### src/rtl/hazard_pkg.sv
// Shared types and constants for the ID-stage hazard/stall sequencer.
// Imported by the top FSM and the mul/div busy counter.
package hazard_pkg;

  localparam int REG_W_DEFAULT      = 5;
  localparam int MD_LATENCY_DEFAULT = 32;

  localparam logic [REG_W_DEFAULT-1:0] ZERO_REG = 5'd0;

  typedef enum logic [0:0] {
    RUN = 1'b0,
    BR2 = 1'b1
  } hz_state_e;

endpackage

### src/rtl/md_busy_counter.sv
// Tracks the in-flight mult/div: the busy flag stays high for MD_LATENCY cycles
// after a start pulse; a new start always reloads the full latency.
module md_busy_counter import hazard_pkg::*; #(
  parameter int MD_LATENCY = MD_LATENCY_DEFAULT,
  parameter int MD_CNT_W   = 6
) (
  input  logic clk,
  input  logic rst_n,
  input  logic md_start,
  output logic md_busy
);

  localparam logic [MD_CNT_W-1:0] LOAD_VAL = MD_CNT_W'(MD_LATENCY - 1);

  logic [MD_CNT_W-1:0] md_cnt_r;
  logic                md_busy_r;

  // Load on start, count down while busy, drop busy after the zero count.
  always_ff @(posedge clk or negedge rst_n) begin
    if (!rst_n) begin
      md_cnt_r  <= {MD_CNT_W{1'b0}};
      md_busy_r <= 1'b0;
    end else if (md_start) begin
      md_cnt_r  <= LOAD_VAL;
      md_busy_r <= 1'b1;
    end else if (md_busy_r) begin
      if (md_cnt_r != {MD_CNT_W{1'b0}}) begin
        md_cnt_r <= md_cnt_r - MD_CNT_W'(1);
      end else begin
        md_busy_r <= 1'b0;
      end
    end
  end

  assign md_busy = md_busy_r;

endmodule

### src/rtl/hazard_stall_sequencer.sv
// ID-stage stall controller: load-use, branch-operand and HI/LO hazards drive
// PC/IFID enables, the ID/EX bubble and the taken-branch IF/ID flush.
module hazard_stall_sequencer import hazard_pkg::*; #(
  parameter int REG_W      = REG_W_DEFAULT,
  parameter int MD_LATENCY = MD_LATENCY_DEFAULT,
  parameter int MD_CNT_W   = 6,
  parameter int PERF_W     = 16
) (
  input  logic              clk,
  input  logic              rst_n,
  input  logic [REG_W-1:0]  IFIDRegRs,
  input  logic [REG_W-1:0]  IFIDRegRt,
  input  logic [REG_W-1:0]  IDEXRegRt,
  input  logic [REG_W-1:0]  IDEXRegDST,
  input  logic              IDEXRegWrite,
  input  logic              IDEXMemRead,
  input  logic              Branch,
  input  logic              BranchTaken,
  input  logic              IDMdUse,
  input  logic              md_start,
  output logic              PCWrite,
  output logic              IFIDWrite,
  output logic              Stall,
  output logic              IFIDFlush,
  output logic              md_busy,
  output logic [PERF_W-1:0] stall_cycles
);

  localparam logic [REG_W-1:0] ZERO_R = REG_W'(ZERO_REG);

  hz_state_e         state_r, state_nxt_s;
  logic              lu_s, bd_s, md_s, stall_req_s;
  logic              md_busy_s;
  logic [PERF_W-1:0] stall_cycles_r;

  md_busy_counter #(
    .MD_LATENCY (MD_LATENCY),
    .MD_CNT_W   (MD_CNT_W)
  ) u_md_busy_counter (
    .clk      (clk),
    .rst_n    (rst_n),
    .md_start (md_start),
    .md_busy  (md_busy_s)
  );

  // $zero is hardwired, so a zero destination never matches.
  assign lu_s = IDEXMemRead & (IDEXRegRt != ZERO_R) &
                ((IDEXRegRt == IFIDRegRs) | (IDEXRegRt == IFIDRegRt));
  assign bd_s = Branch & IDEXRegWrite & ~IDEXMemRead & (IDEXRegDST != ZERO_R) &
                ((IDEXRegDST == IFIDRegRs) | (IDEXRegDST == IFIDRegRt));
  assign md_s = md_busy_s & IDMdUse;

  // Stall FSM state register.
  always_ff @(posedge clk or negedge rst_n) begin
    if (!rst_n) begin
      state_r <= RUN;
    end else begin
      state_r <= state_nxt_s;
    end
  end

  // Next state and stall request; a load feeding a branch costs a second bubble.
  always_comb begin
    state_nxt_s = RUN;
    stall_req_s = 1'b0;
    case (state_r)
      RUN: begin
        stall_req_s = lu_s | bd_s | md_s;
        if (lu_s & Branch) begin
          state_nxt_s = BR2;
        end else begin
          state_nxt_s = RUN;
        end
      end
      BR2: begin
        stall_req_s = 1'b1;
        state_nxt_s = RUN;
      end
      default: begin
        stall_req_s = 1'b1;
        state_nxt_s = RUN;
      end
    endcase
  end

  // Pipeline controls; held in the safe stalled pattern while reset is low.
  always_comb begin
    PCWrite   = 1'b0;
    IFIDWrite = 1'b0;
    Stall     = 1'b1;
    IFIDFlush = 1'b0;
    if (rst_n) begin
      PCWrite   = ~stall_req_s;
      IFIDWrite = ~stall_req_s;
      Stall     = stall_req_s;
      IFIDFlush = Branch & BranchTaken & ~stall_req_s;
    end else begin
      PCWrite   = 1'b0;
      IFIDWrite = 1'b0;
      Stall     = 1'b1;
      IFIDFlush = 1'b0;
    end
  end

  // Saturating count of stalled cycles.
  always_ff @(posedge clk or negedge rst_n) begin
    if (!rst_n) begin
      stall_cycles_r <= {PERF_W{1'b0}};
    end else if (stall_req_s && (stall_cycles_r != {PERF_W{1'b1}})) begin
      stall_cycles_r <= stall_cycles_r + PERF_W'(1);
    end
  end

  assign md_busy      = md_busy_s;
  assign stall_cycles = stall_cycles_r;

endmodule

### config.mk
export PLATFORM = ihp-sg13g2
export DESIGN_NAME = hazard_stall_sequencer
export DESIGN_NICKNAME = d
export VERILOG_FILES = /design/src/rtl/hazard_pkg.sv /design/src/rtl/md_busy_counter.sv /design/src/rtl/hazard_stall_sequencer.sv
export SDC_FILE = /design/constraint.sdc
export NUM_CORES = 1
export LEC_CHECK = 0
export BUFFER_PORTS_ARGS = -buffer_cell sg13g2_buf_4
export CORE_UTILIZATION = 52
export CTS_BUF_LIST = sg13g2_buf_16
export DETAILED_ROUTE_END_ITERATION = 10
export PLACE_DENSITY = 0.84
export SLEW_MARGIN = 15
export SYNTH_ARGS = -nofsm -noshare
export SYNTH_HDL_FRONTEND = slang
export SYNTH_SLANG_ARGS = --single-unit
### constraint.sdc
create_clock -name clk -period 1.56 [get_ports clk]
set_input_delay 0.312 -clock clk [delete_from_list [all_inputs] [get_ports clk]]
set_output_delay 0.312 -clock clk [all_outputs]
set_load 0.005 [all_outputs]
### ihp-sg13g2_excerpts/config.mk
# From ihp-sg13g2/config.mk (excerpt)
# The design's config.mk overrides what is set with ?=.
export DONT_USE_CELLS += \
sg13g2_lgcp_1 \
sg13g2_sighold \
sg13g2_slgcp_1 \
sg13g2_dfrbp_2
export IO_PLACER_V ?= Metal2
export IO_PLACER_H ?= Metal3
export MIN_ROUTING_LAYER    ?= Metal2
export MAX_ROUTING_LAYER    ?= Metal5
### ihp-sg13g2_excerpts/tech.lef
# From ihp-sg13g2/lef/sg13g2_tech.lef (excerpt)
LAYER Metal1
  TYPE ROUTING ;
  DIRECTION HORIZONTAL ;
  PITCH 0.42 ;
  WIDTH 0.16 ;
END Metal1
LAYER Metal2
  TYPE ROUTING ;
  DIRECTION VERTICAL ;
  PITCH 0.48 ;
  WIDTH 0.20 ;
END Metal2
LAYER Metal3
  TYPE ROUTING ;
  DIRECTION HORIZONTAL ;
  PITCH 0.42 ;
  WIDTH 0.20 ;
END Metal3
LAYER Metal4
  TYPE ROUTING ;
  DIRECTION VERTICAL ;
  PITCH 0.48 ;
  WIDTH 0.20 ;
END Metal4
LAYER Metal5
  TYPE ROUTING ;
  DIRECTION HORIZONTAL ;
  PITCH 0.42 ;
  WIDTH 0.20 ;
END Metal5
# From ihp-sg13g2/lef/sg13g2_stdcell.lef (excerpt)
SITE CoreSite
  CLASS CORE ;
  SIZE 0.48 BY 3.78 ;
END CoreSite
### ihp-sg13g2_excerpts/setRC.tcl
# From ihp-sg13g2/setRC.tcl (excerpt)
# kohm/um and pF/um, for estimates until the routed wires are extracted.
set_layer_rc -layer Metal2 -resistance 2.53519E-03 -capacitance 1.69121E-04
set_layer_rc -layer Metal3 -resistance 1.54329E-03 -capacitance 1.82832E-04
set_layer_rc -layer Metal4 -resistance 6.31424E-04 -capacitance 1.66454E-04
set_layer_rc -layer Metal5 -resistance 6.84051E-04 -capacitance 8.57431E-05
set_wire_rc -signal -resistance 2.07259E-03 -capacitance 1.73072E-04
set_wire_rc -clock -resistance 2.48603E-03 -capacitance 1.44812E-04
### ihp-sg13g2_excerpts/cells.lib
/* Parts of the Liberty data used for synthesis and timing (excerpt, values as in the source).
   Cells: for some kinds of gate, the type with the most instances after synthesis (run 1). Some
   cells of the worst setup path after layout (run 1) are included. Delay tables are given for some
   arcs of that path, cut to the rows and columns near its slews and loads. The other tables are
   samples, cut to their first index points. Everything else is left out. */
/* ihp-sg13g2/lib/sg13g2_stdcell_typ_1p20V_25C.lib */
library (sg13g2_stdcell_typ_1p20V_25C) {
  delay_model : table_lookup;
  capacitive_load_unit (1,pf);
  leakage_power_unit : "1pW";
  time_unit : "1ns";
  voltage_unit : "1V";
  nom_temperature : 25;
  nom_voltage : 1.2;
  operating_conditions (sg13g2_stdcell_typ_1p20V_25C) {
    process : 1;
    temperature : 25;
    voltage : 1.2;
  }
  power_lut_template (POWER_7x7ds1) {
    variable_1 : input_transition_time;
    variable_2 : total_output_net_capacitance;
  }
  lu_table_template (TIMING_DELAY_7x7ds1) {
    variable_1 : input_net_transition;
    variable_2 : total_output_net_capacitance;
  }
  power_lut_template (passive_POWER_7x1ds1) {
    variable_1 : input_transition_time;
  }
  cell (sg13g2_and2_1) {
    area : 9.072;
    cell_leakage_power : 137.61;
    pin (X) {
      direction : "output";
      function : "(A*B)";
      max_capacitance : 0.3;
    }
    pin (A) {
      direction : "input";
      capacitance : 0.00254256;
    }
    pin (B) {
      direction : "input";
      capacitance : 0.00253612;
    }
  }
  cell (sg13g2_and4_1) {
    area : 14.5152;
    pin (X) {
      direction : "output";
      function : "(A*B*C*D)";
      max_capacitance : 0.3;
      timing () {
        related_pin : "D";
        timing_sense : positive_unate;
        timing_type : combinational;
        cell_rise (TIMING_DELAY_7x7ds1) {
          index_1 ("0.0186, 0.0966");
          index_2 ("0.001, 0.0234");
          values ( \
            "0.139669, 0.222515", \
            "0.167619, 0.250848" \
          );
        }
      }
    }
    pin (A) {
      direction : "input";
      capacitance : 0.00236977;
    }
    pin (B) {
      direction : "input";
      capacitance : 0.00249579;
    }
    pin (C) {
      direction : "input";
      capacitance : 0.00249119;
    }
    pin (D) {
      direction : "input";
      capacitance : 0.00249915;
    }
  }
  cell (sg13g2_buf_4) {
    area : 14.5152;
    pin (X) {
      direction : "output";
      function : "A";
      max_capacitance : 1.2;
      timing () {
        related_pin : "A";
        timing_sense : positive_unate;
        timing_type : combinational;
        cell_fall (TIMING_DELAY_7x7ds1) {
          index_1 ("0.0186, 0.0966");
          index_2 ("0.001, 0.0936");
          values ( \
            "0.0624446, 0.126646", \
            "0.0998451, 0.165055" \
          );
        }
      }
    }
    pin (A) {
      direction : "input";
      capacitance : 0.00370215;
    }
  }
  cell (sg13g2_dfrbpq_1) {
    area : 48.9888;
    cell_leakage_power : 510.516;
    pin (Q) {
      direction : "output";
      function : "IQ";
      max_capacitance : 0.3;
    }
    pin (CLK) {
      direction : "input";
      capacitance : 0.00276968;
      internal_power () {
        rise_power (passive_POWER_7x1ds1) {
          index_1 ("0.0186, 0.0966");
          values ( \
            "0.0110468, 0.0106605" \
          );
        }
      }
    }
    pin (D) {
      direction : "input";
      capacitance : 0.00141962;
    }
    pin (RESET_B) {
      direction : "input";
      capacitance : 0.00508666;
    }
    ff (IQ,IQN) {
      clear : "RESET_B'";
      clocked_on : "CLK";
      next_state : "D";
    }
  }
  cell (sg13g2_nor2_1) {
    area : 7.2576;
    cell_leakage_power : 82.9235;
    pin (Y) {
      direction : "output";
      function : "!(A+B)";
      max_capacitance : 0.3;
    }
    pin (A) {
      direction : "input";
      capacitance : 0.00304068;
    }
    pin (B) {
      direction : "input";
      capacitance : 0.00291906;
    }
  }
  cell (sg13g2_nor2_2) {
    area : 10.8864;
    pin (Y) {
      direction : "output";
      function : "!(A+B)";
      max_capacitance : 0.3;
      timing () {
        related_pin : "B";
        timing_sense : negative_unate;
        timing_type : combinational;
        cell_rise (TIMING_DELAY_7x7ds1) {
          index_1 ("0.0186, 0.0966");
          index_2 ("0.001, 0.0234");
          values ( \
            "0.0310609, 0.0993172", \
            "0.0515849, 0.133242" \
          );
        }
      }
    }
    pin (A) {
      direction : "input";
      capacitance : 0.00580332;
    }
    pin (B) {
      direction : "input";
      capacitance : 0.00560432;
    }
  }
  cell (sg13g2_o21ai_1) {
    area : 9.072;
    cell_leakage_power : 126.64;
    pin (Y) {
      direction : "output";
      function : "!((A1+A2)*B1)";
      max_capacitance : 0.3;
      timing () {
        related_pin : "A2";
        timing_sense : negative_unate;
        timing_type : combinational;
        cell_fall (TIMING_DELAY_7x7ds1) {
          index_1 ("0.0186, 0.0966, 0.174");
          index_2 ("0.001, 0.0234, 0.039");
          values ( \
            "0.0393224, 0.133673, 0.19786", \
            "0.0625656, 0.168741, 0.233757", \
            "0.0752713, 0.197652, 0.26575" \
          );
        }
      }
    }
    pin (A1) {
      direction : "input";
      capacitance : 0.00337155;
    }
    pin (A2) {
      direction : "input";
      capacitance : 0.0033406;
    }
    pin (B1) {
      direction : "input";
      capacitance : 0.00320963;
    }
  }
  cell (sg13g2_or4_1) {
    area : 14.5152;
    pin (X) {
      direction : "output";
      function : "(A+B+C+D)";
      max_capacitance : 0.3;
      timing () {
        related_pin : "A";
        timing_sense : positive_unate;
        timing_type : combinational;
        cell_fall (TIMING_DELAY_7x7ds1) {
          index_1 ("0.0186, 0.0966");
          index_2 ("0.001, 0.0234");
          values ( \
            "0.186325, 0.273292", \
            "0.21251, 0.299456" \
          );
        }
      }
    }
    pin (A) {
      direction : "input";
      capacitance : 0.00258785;
    }
    pin (B) {
      direction : "input";
      capacitance : 0.00249715;
    }
    pin (C) {
      direction : "input";
      capacitance : 0.00246439;
    }
    pin (D) {
      direction : "input";
      capacitance : 0.00238229;
    }
  }
  cell (sg13g2_xor2_1) {
    area : 14.5152;
    cell_leakage_power : 184.817;
    pin (X) {
      direction : "output";
      function : "(A^B)";
      max_capacitance : 0.3;
      internal_power () {
        related_pin : "B";
        rise_power (POWER_7x7ds1) {
          index_1 ("0.0186, 0.0966");
          index_2 ("0.001, 0.0234");
          values ( \
            "0.00742155, 0.00698425", \
            "0.00669373, 0.00663575" \
          );
        }
      }
    }
    pin (A) {
      direction : "input";
      capacitance : 0.00574527;
    }
    pin (B) {
      direction : "input";
      capacitance : 0.00513561;
    }
  }
}
## After elaboration in Yosys (flattened, before gate mapping)

Cells that the tools add are included.

- Bits of input ports: 28
- Output and inout port bits: 21
- Flip-flop bits (word level): 24
- Word-level logic and storage cells: 47

- Bitwise gates (word level): 17
- Eq/ne operators: 5
- Reductions and logical operators: 7
- Multiplexer cells: 12
- $add $sub $neg: 2

Operators with widths:

| operator | number |
|---|---|
| $eq 5x5->1 | 4 |
| $mux 6 | 3 |
| $add 16x1->16 const B | 1 |
| $ne 16x16->1 const B | 1 |
| $and 1x1->1 | 10 |
| $reduce_bool 5->1 | 2 |
| $mux 1 | 7 |
| $reduce_bool 6->1 | 1 |
| $sub 6x1->6 const B | 1 |
| $or 1x1->1 | 4 |
| $pmux 1 s2 | 2 |
| $reduce_bool 2->1 | 2 |
| $not 1->1 | 3 |
| $reduce_and 2->1 | 1 |
| $logic_and 1x1->1 | 1 |

## Depth between registers and ports, before layout

Gate-level depths: netlist (run 1).

- Depth in word-level cells: 10
- Depth in mapped cells: 7
- Depth with buffers taken out: 6

## Cells and area by module

A second synthesis (run 1) with hierarchy kept.

- Cells, all modules: 151
- Area total of the unflattened synthesis: 2534.6 sq um

By module, submodules not included:

| module | sequential area each (sq um) | cells an instance | area an instance (sq um) | times used |
|---|---|---|---|---|
| hazard_stall_sequencer | 832.8 | 117 | 1941.3 | 1 |
| md_busy_counter | 342.9 | 34 | 593.3 | 1 |

## Least setup slack after synthesis (run 1)

No wires, ideal clock.

- Kind: in2out
- From: input IDEXRegRt[4]
- To: output PCWrite
- Path buffers: 1
- Arrival: 1034 ps
- Required time: 1248 ps
- Path slack: 214 ps
- Cell stages on the path: 6
- Path through: or4_1 -> o21ai_1 -> o21ai_1 -> nor2_1 -> and2_1 -> buf_1

- Longest elaborated chain between the ends: 8
- Elaborated cells on any way between the ends: 11
- Those cells by class: eq/ne (2); mux (2); bitwise (6); reduce/logical (1)

RTL lines:

| what | line | text |
|---|---|---|
| from (decl) | hazard_stall_sequencer.sv:13 | `input logic [REG_W-1:0] IDEXRegRt,` |
| $eq 5x5->1 or $reduce_bool 5->1 (tied branches) | hazard_stall_sequencer.sv:48, hazard_stall_sequencer.sv:47 |  |
| $or 1x1->1 or $and 1x1->1 (tied branches) | hazard_stall_sequencer.sv:48, hazard_stall_sequencer.sv:47 |  |
| $and 1x1->1 (*) | hazard_stall_sequencer.sv:47 | `assign lu_s = IDEXMemRead & (IDEXRegRt != ZERO_R) &` |
| $or 1x1->1 (*) (2 in a row) | hazard_stall_sequencer.sv:68 | `stall_req_s = lu_s \| bd_s \| md_s;` |
| $pmux 1 s2 (*) | hazard_stall_sequencer.sv:66 | `case (state_r)` |
| $not 1->1 (*) | - |  |
| $mux 1 (*) | - |  |
| to (decl) | hazard_stall_sequencer.sv:21 | `output logic PCWrite,` |

Every way passes the cells marked *; elsewhere a longest branch is shown, timed or not.

## Worst setup path in the final report (run 1)

- From: input IDEXRegRt[4]
- To: output IFIDFlush

- Longest elaborated chain between the ends: 9
- Elaborated cells on any way between the ends: 12
- Those cells by class: eq/ne (2); mux (2); bitwise (7); reduce/logical (1)

RTL lines:

| what | line | text |
|---|---|---|
| $eq 5x5->1 or $reduce_bool 5->1 (tied branches) | hazard_stall_sequencer.sv:48, hazard_stall_sequencer.sv:47 |  |
| $or 1x1->1 or $and 1x1->1 (tied branches) | hazard_stall_sequencer.sv:48, hazard_stall_sequencer.sv:47 |  |
| $and 1x1->1 (*) | hazard_stall_sequencer.sv:47 |  |
| $or 1x1->1 (*) (2 in a row) | hazard_stall_sequencer.sv:68 |  |
| $pmux 1 s2 (*) | hazard_stall_sequencer.sv:66 |  |
| $not 1->1 (*) | hazard_stall_sequencer.sv:96 | `IFIDFlush = Branch & BranchTaken & ~stall_req_s;` |
| $and 1x1->1 (*) | hazard_stall_sequencer.sv:96 |  |
| $mux 1 (*) | hazard_stall_sequencer.sv:92 | `if (rst_n) begin` |
| to (decl) | hazard_stall_sequencer.sv:24 | `output logic IFIDFlush,` |

Marks and branches as above.

## The excerpt's cells in the synthesized netlist (run 1)

Cells by type:

| cell type | number | area of all instances (sq um) |
|---|---|---|
| dfrbpq_1 | 24 | 1175.7 |
| o21ai_1 | 23 | 208.7 |
| xor2_1 | 21 | 304.8 |
| nor2_1 | 10 | 72.6 |
| and2_1 | 9 | 81.6 |
| and4_1 | 3 | 43.5 |
| buf_4 | 2 | 29.0 |
| or4_1 | 2 | 29.0 |
| other types (20) | 61 | 662.2 |
| all cells | 155 | 2607.2 |

## Worst setup path after layout (run 1), arc by arc

Loads are pin plus wire capacitance. Wire resistance can move a delay away from a plain table lookup.

- Kind: in2out
- Input arrival: 0.3120 ns

Arcs:

| cell type | pins | edge in and out | input wire delay (ns) | slew at the input (ns) | fanout | load capacitance (pF) | cell delay (ns) | arrival at the output (ns) |
|---|---|---|---|---|---|---|---|---|
| buf_4 | A -> X | fall -> fall | 0.0000 | 0.0001 | 3 | 0.0162 | 0.0640 | 0.3760 |
| or4_1 | A -> X | fall -> fall | 0.0001 | 0.0261 | 1 | 0.0062 | 0.2089 | 0.5851 |
| o21ai_1 | A2 -> Y | fall -> rise | 0.0001 | 0.0505 | 2 | 0.0074 | 0.1164 | 0.7016 |
| o21ai_1 | A2 -> Y | rise -> fall | 0.0001 | 0.1084 | 2 | 0.0105 | 0.1104 | 0.8121 |
| nor2_2 | B -> Y | fall -> rise | 0.0000 | 0.0836 | 3 | 0.0118 | 0.0864 | 0.8985 |
| and4_1 | D -> X | rise -> rise | 0.0001 | 0.0733 | 1 | 0.0045 | 0.1724 | 1.0710 |
| buf_4 | A -> X | rise -> rise | 0.0000 | 0.0438 | 1 | 0.0101 | 0.0918 | 1.1628 |

- Arrival: 1.1629 ns
- Required time: 1.2480 ns
- Path slack: 0.0851 ns

==> impl_metrics.env, run 1 <==
export IMPL_status="complete, no violations"
export IMPL_num_rows=18
export IMPL_start_util_pct=54.7
export IMPL_routed_top_layer="Metal4"
export IMPL_postRouteAntennaNets=0
export IMPL_num_io_pins=49
export IMPL_synth_top_cells_by_area="dfrbpq_1 (45%), xor2_1 (12%), xnor2_1 (8.4%), o21ai_1 (8.0%), and2_1 (3.1%)"
export IMPL_n_fill_cell=210
export IMPL_synth_warnings=1
export IMPL_h_tree_depth=2
export IMPL_taps=0
export IMPL_diodes=0
export IMPL_wl_metal2_um=3480
export IMPL_drv_fanout=0
export IMPL_cts_tree="built"
export IMPL_clockBufferDepth=2
export IMPL_stdcell_count=218
export IMPL_vdd_drop_max_mv=4.65
export IMPL_syn_area_mm2=0.00261
export IMPL_gp_congestion=0.474
export IMPL_critical_path_slowest_cell="or4_1"
export IMPL_area_growth_pct=38.3
export IMPL_dp_hpwl_um=4640
export IMPL_hp_class="reg2reg"
export IMPL_placed_cells=211
export IMPL_finalWirelength_um=5590
export IMPL_antenna_found_initial=0
export IMPL_seq_area_frac_synth_pct=45.1
export IMPL_worstMarginPinSlew_ps=360
export IMPL_drt_pass1_iter_count=4
export IMPL_drive_gt1_share_pct=26.6
export IMPL_worstPathArrival_ps=1160
export IMPL_portBuffers=48
export IMPL_clk_insertion_delay_late_ps=130
export IMPL_rsz0062_at_grt="no"
export IMPL_synth_avg_cell_area_um2=16.8
export IMPL_powerDensity_mw_per_mm2=545
export IMPL_clockRootBuffer="buf_16"
export IMPL_vias=1292
export IMPL_grt_pass1_wl_um=8820
export IMPL_drcViolationCount=0
export IMPL_yosysMostFrequentCell="dfrbpq_1"
export IMPL_ys_top_cells_by_count="dfrbpq_1 (24), o21ai_1 (23), xor2_1 (21)"
export IMPL_clkSinkCount=24
export IMPL_numCtsBuffers=5
export IMPL_p_leak_uw=0.104
export IMPL_clk_pin_slew_ps=20
export IMPL_synth_top_cell_area_share_pct=45.1
export IMPL_cp_num_buf_inv=2
export IMPL_routedWlPerCell_um=25.6
export IMPL_skew_ps=2.38
export IMPL_grt_pass1_vias=1336
export IMPL_drt_vias_per_instance=5.93
export IMPL_finalCritPeriodShare_pct=94.5
export IMPL_required_ps=1250
export IMPL_nNetsFinal=248
export IMPL_ys_types=28
export IMPL_crit_path_start_kind="input port"
export IMPL_grt_max_degree=9
export IMPL_die_w_um=106
export IMPL_crit_path_end_kind="primary output"
export IMPL_hold_viol_final=0
export IMPL_crit_family="simple AND/OR/NAND/NOR gates"
export IMPL_slowest_delay_ps=210
export IMPL_crit_type="in2out"
export IMPL_slew_headroom_pct=85.7
export IMPL_fin_crit_ps=1470
export IMPL_synth_cells=155
export IMPL_path_cells="buf_4 > or4_1 > o21ai_1 > o21ai_1 > nor2_2 > and4_1 > buf_4"
export IMPL_path_max_fanout=3
export IMPL_metal3_length_um=1980
export IMPL_grt_overflow=0
export IMPL_setup_viol=0
export IMPL_die_area_mm2=0.0112
export IMPL_drv_slew=0
export IMPL_synth_main_ff_cell="dfrbpq_1"
export IMPL_synth_area_leader_cell="dfrbpq_1"
export IMPL_cap_viol_max_count=0
export IMPL_core_area_mm2=0.00477
export IMPL_drtIter0Drc=74
export IMPL_grt_use_total_pct=7.38
export IMPL_finalSetupTns_ps=0
export IMPL_max_freq_mhz=678
export IMPL_syn_nets=183
export IMPL_wl_metal4_um=126
export IMPL_die_y_um=106
export IMPL_ys_seq_elements=24
export IMPL_cts_hold_buf=0
report_power, final:
| group | internal [uW] | switching [uW] | total [uW] |
|---|---|---|---|
| combinational | 200 | 123 | 324 |
| clock | 466 | 176 | 642 |
| sequential | 939 | 58.6 | 998 |
final cells by class:
class                           instances  area, um2  area share (%)
Clock buffer                            5        227            6.29
Multi-Input combinational cell        120       1370            37.9
Sequential cell                        24       1180            32.6
Inverter                                8       43.5            1.21
Timing Repair Buffer                   61        793            22.0
sequential cells by signal (all words and copies together), names as in the netlist:
| register | cells |
|---|---|
| stall_cycles | 16 |
| u_md_busy_counter.md_cnt_r | 6 |
| state_r | 1 |
| u_md_busy_counter.md_busy | 1 |
path summary, 6_finish.rpt:
check / slack [ps] / cells past startpoint / end / start
max: 90 / 7 / IFIDFlush / IDEXRegRt[4]
min: 280 / 1 / state_r$_DFF_PN0_ / state_r$_DFF_PN0_
max reg2reg: 130 / 7 / stall_cycles[5]$_DFFE_PN0P_ / stall_cycles[3]$_DFFE_PN0P_
min reg2reg: 280 / 1 / state_r$_DFF_PN0_ / state_r$_DFF_PN0_
max in group asynchronous: 720 / 3 / u_md_busy_counter.md_cnt_r[5]$_DFFE_PN0P_ / rst_n
min in group asynchronous: 380 / 1 / u_md_busy_counter.md_busy$_DFF_PN0_ / rst_n
routing by layer:
| layer | track usage (%) | vias up |
|---|---|---|
| Metal4 | 0 | 0 |
| Metal3 | 9.44 | 32 |
| Metal5 | 0 | - |
| Metal2 | 21.7 | 586 |
| Metal1 | - | 674 |
what timing repair did:
item | 4_1_cts | 5_1_grt
setup endpoints to repair | 0 | 8
resized for setup | 0 | 3
setup buffers | 0 | 2
logic make-up after synthesis:
logic type | count (synthesis) | synth area share, %
simple gates | 53 | 20.0
buf+inv | 11 | 3.06
compound gates | 29 | 10.4
mux | 2 | 1.39
xor+xnor | 36 | 20.0
flops | 24 | 45.1
layout by cell type, fill, tap and decap left out:
| cell | count |
|---|---|
| a21o_1 | 1 |
| a21oi_1 | 3 |
| a22oi_1 | 2 |
| and2_1 | 9 |
| and3_1 | 1 |
| and4_1 | 3 |
| and4_2 | 1 |
| buf_1 | 12 |
| buf_16 | 5 |
| buf_2 | 1 |
| buf_4 | 48 |
| dfrbpq_1 | 24 |
| inv_1 | 8 |
| mux2_1 | 2 |
| nand2_1 | 4 |
| nand2b_1 | 2 |
| nand3_1 | 1 |
| nand3b_1 | 2 |
| nand4_1 | 1 |
| nor2_1 | 9 |
| nor2_2 | 1 |
| nor2b_1 | 1 |
| nor3_1 | 5 |
| nor3_2 | 1 |
| nor4_1 | 2 |
| nor4_2 | 1 |
| o21ai_1 | 23 |
| or2_1 | 5 |
| or3_1 | 2 |
| or4_1 | 2 |
| xnor2_1 | 15 |
| xor2_1 | 21 |
stage by stage:
step / hold WS [ps] / instance area [um2] / worst slack (ps) / util, % / total power, uW
floorplan: 252 / 2610 / 214 / - / 1120
global placement: 267 / 3350 / 81.4 / 70.2 / 1310
detailed placement: 271 / 3350 / 38.3 / 70.2 / 1330
CTS: 278 / 3570 / 34.8 / 75.0 / 1970
global route: 300 / 3610 / 22.8 / 75.6 / 2040
finish: 278 / 3610 / 85.1 / 75.6 / 1960
(Power assumes the default switching activity.)
==> inputs of run 2 (changes only) <==
--- a/config.mk
+++ b/config.mk
@@ -11,4 +11,5 @@
 export DETAILED_ROUTE_END_ITERATION = 10
 export PLACE_DENSITY = 0.84
+export SKIP_CTS_REPAIR_TIMING = 1
 export SLEW_MARGIN = 15
 export SYNTH_ARGS = -nofsm -noshare
==> constraint.sdc (replaced) <==
create_clock -name clk -period 1.56 [get_ports clk]
set_input_delay 0.156 -clock clk [delete_from_list [all_inputs] [get_ports clk]]
set_output_delay 0.156 -clock clk [all_outputs]
set_load 0.005 [all_outputs]
==> run 2 against run 1 <==
- routed wire length decreased by 2.7%
- largest power group unchanged
- combinational power is 5% lower
- hold slack got worse by 95 ps
- fmax grew 5.2%
- sequential power is essentially flat
- sequential share of layout area is 0.40 points higher
- first-iteration DRC count down 9.5%
==> impl_metrics.env, run 2 (same netlist as run 1, synthesis figures left out) <==
export IMPL_cts_tree="built"
export IMPL_clockRootBuffer="buf_16"
export IMPL_required_ps=1570
export IMPL_drtIter0Drc=67
export IMPL_drive_gt1_share_pct=26.2
export IMPL_clockBufferDepth=2
export IMPL_portBuffers=48
export IMPL_dp_hpwl_um=4590
export IMPL_num_io_pins=49
export IMPL_most_common_layout_cells="buf_4 (48), dfrbpq_1 (24), o21ai_1 (23)"
export IMPL_drt_pass1_iter_count=4
export IMPL_finalWirelength_um=5440
export IMPL_crit_type="reg2reg"
export IMPL_h_tree_depth=2
export IMPL_setup_viol=0
export IMPL_start_util_pct=54.7
export IMPL_taps=0
export IMPL_grt_max_degree=9
export IMPL_placement_cell_area_mm2=0.00332
export IMPL_diodes=0
export IMPL_numCtsBuffers=5
export IMPL_mostFrequentLayoutCell="buf_4"
export IMPL_num_rows=18
export IMPL_postRouteAntennaNets=0
export IMPL_grt_use_total_pct=7.08
export IMPL_slew_headroom_pct=86.0
export IMPL_die_y_um=106
export IMPL_place_ws_ps=133
export IMPL_design_area_mm2=0.00356
export IMPL_gp_congestion=0.485
export IMPL_cap_viol_max_count=0
export IMPL_powerDensity_mw_per_mm2=549
export IMPL_die_area_mm2=0.0112
export IMPL_vdd_drop_max_mv=6.91
export IMPL_die_w_um=106
export IMPL_antenna_found_initial=0
export IMPL_rsz0062_at_grt="no"
export IMPL_worstMarginPinSlew_ps=350
export IMPL_p_total_uw=1950
export IMPL_drt_vias_per_instance=5.85
export IMPL_vias=1252
export IMPL_worstPathArrival_ps=1420
export IMPL_grt_pass1_vias=1305
export IMPL_fin_ws_ps=158
export IMPL_largest_register_ff_count=16
export IMPL_grt_pass1_wl_um=8680
export IMPL_core_area_mm2=0.00477
export IMPL_hold_viol_final=0
export IMPL_path_max_fanout=4
export IMPL_max_freq_mhz=713
export IMPL_nNetsFinal=244
export IMPL_clk_pin_slew_ps=20
export IMPL_finalCritPeriodShare_pct=89.9
export IMPL_drcViolationCount=0
export IMPL_skew_ps=1.97
export IMPL_crit_path_end_kind="flip-flop"
export IMPL_status="complete, no violations"
export IMPL_clkSinkCount=24
export IMPL_drv_fanout=0
export IMPL_p_leak_uw=0.108
export IMPL_crit_path_start_kind="flip-flop"
export IMPL_routedWlPerCell_um=25.4
export IMPL_fin_crit_ps=1400
export IMPL_area_growth_pct=36.6
export IMPL_clk_insertion_delay_late_ps=130
export IMPL_n_fill_cell=197
export IMPL_drv_slew=0
export IMPL_hp_class="in2reg"
export IMPL_finalSetupTns_ps=0
export IMPL_grt_overflow=0
-- run 2: per-stage QoR --
stage	hold slack (ps)	utilization (%)	instances
after detailed placement	278	69.6	207
after CTS	179	74.4	212
after global placement	268	69.6	207
after global routing	179	74.7	214
after floorplan	215	-	155
final	183	74.7	214
-- run 2: final timing paths --
| check | start | to | slack (ps) | depth (start not counted) |
|---|---|---|---|---|
| worst min-delay path | md_start | u_md_busy_counter.md_cnt_r[5]$_DFFE_PN0P_ | 180 | 2 |
| worst max-delay path | stall_cycles[2]$_DFFE_PN0P_ | stall_cycles[14]$_DFFE_PN0P_ | 160 | 6 |
| worst min register to register | u_md_busy_counter.md_cnt_r[5]$_DFFE_PN0P_ | u_md_busy_counter.md_cnt_r[5]$_DFFE_PN0P_ | 290 | 2 |
| worst max register to register | stall_cycles[2]$_DFFE_PN0P_ | stall_cycles[14]$_DFFE_PN0P_ | 160 | 6 |
| max in group asynchronous | rst_n | state_r$_DFF_PN0_ | 910 | 3 |
| min in group asynchronous | rst_n | stall_cycles[13]$_DFFE_PN0P_ | 220 | 1 |
-- run 2: cell type report --
| class | instances | area [um2] | share of cell area (%) |
|---|---|---|---|
| Multi-Input combinational cell | 120 | 1350 | 38.0 |
| Sequential cell | 24 | 1180 | 33.0 |
| Clock buffer | 5 | 227 | 6.37 |
| Timing Repair Buffer | 57 | 764 | 21.4 |
| Inverter | 8 | 43.5 | 1.22 |
-- run 2: worst max-delay path, cell delays in order, from the launching register on --
cell	delay, ps
dfrbpq_1	220
nand4_1	170
buf_1	110
nor4_1	320
and4_1	240
o21ai_1	80
mux2_1	150
-- run 2: routing by layer --
layer / up-vias / wire length [um] / GRT usage [%]
Metal5: - / 0 / 0
Metal4: 0 / 73 / 0
Metal3: 26 / 1970 / 9.37
Metal2: 560 / 3390 / 20.4
Metal1: 666 / - / -
-- run 2: where the power goes --
part	internal [uW]	switching (uW)
Sequential	939	65.7
Combinational	196	113
Clock	466	174
==> inputs of run 3 (changes only) <==
- GPL_TIMING_DRIVEN: default -> 0
==> run 3 against run 2 <==
- sequential share of layout area fell by 0.51 points
- hold slack improved by 4.9 ps
- register-to-register slack got worse by 60 ps
- clock power barely moved
- routed wire length rose by 1.8%
- design area rose by 2.3%
- die area did not move
- first-iteration DRC count rose by 42%
- utilization rose by 1.8 points
- setup slack got worse by 60 ps
- fmax fell by 4.1%
- critical endpoint unchanged
- largest cell class unchanged
- largest power group unchanged
==> impl_metrics.env, run 3 (same netlist as run 1, synthesis figures left out) <==
export IMPL_cts_tree="built"
export IMPL_cp_endpoint="stall_cycles[14]$_DFFE_PN0P_"
export IMPL_worstPathArrival_ps=1480
export IMPL_nNetsFinal=252
export IMPL_grt_overflow=0
export IMPL_n_fill_cell=188
export IMPL_placed_cells=209
export IMPL_clk_insertion_delay_late_ps=130
export IMPL_drcViolationCount=0
export IMPL_h_tree_depth=2
export IMPL_grt_use_total_pct=7.20
export IMPL_p_leak_uw=0.106
export IMPL_critPathLaunch="stall_cycles[3]$_DFFE_PN0P_"
export IMPL_drt_pass1_iter_count=3
export IMPL_gp_congestion=0.473
export IMPL_finalCritPeriodShare_pct=93.7
export IMPL_cap_viol_max_count=0
export IMPL_num_io_pins=49
export IMPL_antenna_found_initial=0
export IMPL_numCtsBuffers=5
export IMPL_diodes=0
export IMPL_postRouteAntennaNets=0
export IMPL_grt_pass1_wl_um=8800
export IMPL_setup_viol=0
export IMPL_drtIter0Drc=95
export IMPL_drive_gt1_share_pct=28.8
export IMPL_vias=1280
export IMPL_die_y_um=106
export IMPL_stdcell_count=222
export IMPL_finalWirelength_um=5530
export IMPL_routedWlPerCell_um=24.9
export IMPL_worst_r2r_cell_count=6
export IMPL_clkSinkCount=24
export IMPL_portBuffers=48
export IMPL_worstMarginPinSlew_ps=348
export IMPL_clockRootBuffer="buf_16"
export IMPL_fin_ws_ps=97.7
export IMPL_vdd_drop_max_mv=5.75
export IMPL_multi_input_area_mm2=0.00135
export IMPL_core_area_mm2=0.00477
export IMPL_crit_path_start_kind="flip-flop"
export IMPL_clockBufferDepth=2
export IMPL_hold_viol_final=0
export IMPL_status="complete, no violations"
export IMPL_die_w_um=106
export IMPL_reg2reg_from="stall_cycles[3]$_DFFE_PN0P_"
export IMPL_skew_ps=1.32
export IMPL_path_max_fanout=4
export IMPL_grt_pass1_vias=1339
export IMPL_metal2_usage_pct=20.1
export IMPL_regArea_mm2=0.00118
export IMPL_taps=0
export IMPL_fin_crit_ps=1460
export IMPL_crit_path_end_kind="flip-flop"
export IMPL_die_area_mm2=0.0112
export IMPL_max_freq_mhz=684
export IMPL_largest_register_ff_count=16
export IMPL_powerDensity_mw_per_mm2=540
export IMPL_grt_max_degree=9
export IMPL_gr_usage_metal4_pct=0
export IMPL_drt_vias_per_instance=5.77
export IMPL_slew_headroom_pct=86.1
export IMPL_reg2reg_to="stall_cycles[14]$_DFFE_PN0P_"
export IMPL_required_ps=1580
export IMPL_start_util_pct=54.7
export IMPL_area_growth_pct=39.8
export IMPL_crit_type="reg2reg"
export IMPL_hold_depth=2
export IMPL_rrSetupSlack_ps=100
export IMPL_num_rows=18
export IMPL_place_ws_ps=-76.5
export IMPL_clk_pin_slew_ps=20
export IMPL_grtUsagemetal3_pct=10.0
export IMPL_most_common_layout_cells="buf_4 (50), o21ai_1 (23), xor2_1 (21)"
export IMPL_mostFrequentLayoutCell="buf_4"
export IMPL_drv_fanout=0
export IMPL_dp_hpwl_um=4550
export IMPL_drv_slew=0
export IMPL_top_usage_layer="Metal2"
export IMPL_hp_class="in2reg"
## run 3: cell count changes in the layout (fill, tap and decap cells not counted)
cell      previous run  this run
buf_1                8        13
dfrbpq_2             0         5
buf_2                1         2
buf_4               48        50
dfrbpq_1            24        19
## run 3: layout make-up
cell class | count | share of cell area [%]
clock buffers | 5 | 6.22
repair buffers | 62 | 22.0
multi-input cells | 120 | 37.1
inverters | 8 | 1.19
flip-flops and latches | 24 | 32.5
plain buffers | 3 | 0.996
## run 3: worst min-delay path by stage
| stage | from | end |
|---|---|---|
| floorplan | md_start | u_md_busy_counter.md_cnt_r[5]$_DFFE_PN0P_ |
| global placement | state_r$_DFF_PN0_ | state_r$_DFF_PN0_ |
| detailed placement | state_r$_DFF_PN0_ | state_r$_DFF_PN0_ |
| CTS | md_start | u_md_busy_counter.md_cnt_r[5]$_DFFE_PN0P_ |
| global route | md_start | u_md_busy_counter.md_cnt_r[5]$_DFFE_PN0P_ |
| finish | md_start | u_md_busy_counter.md_cnt_r[5]$_DFFE_PN0P_ |
## run 3: per-stage QoR
stage / hold slack (ps) / utilization, % / TNS [ps] / cell area [um2] / power, uW
2_1_floorplan: 215 / - / 0 / 2610 / 1120
3_3_place_gp: 266 / 69.3 / 0 / 3300 / 1300
3_5_place_dp: 272 / 70.2 / -361 / 3350 / 1320
4_1_cts: 181 / 75.0 / -502 / 3570 / 1960
5_1_grt: 189 / 76.4 / -188 / 3650 / 2040
6_report: 188 / 76.4 / 0 / 3650 / 1970
## run 3: worst max-delay path: stages, from the launching register on
cell and delay [ps]:
dfrbpq_1 210, nand4_1 200, buf_1 120, nor4_1 320
and4_1 240, o21ai_1 100, mux2_1 150
## run 3: metal layers
metal / vias up / wire length, um / share of wire [%]
Metal1: 684 / - / -
Metal2: 584 / 3380 / 61
Metal3: 12 / 2100 / 38
Metal4: 0 / 55 / 0.99
Metal5: - / 0 / 0
## run 3: power by group
group          switching, uW  internal (uW)
registers               64.8            945
logic                    118            201
clock network            175            466
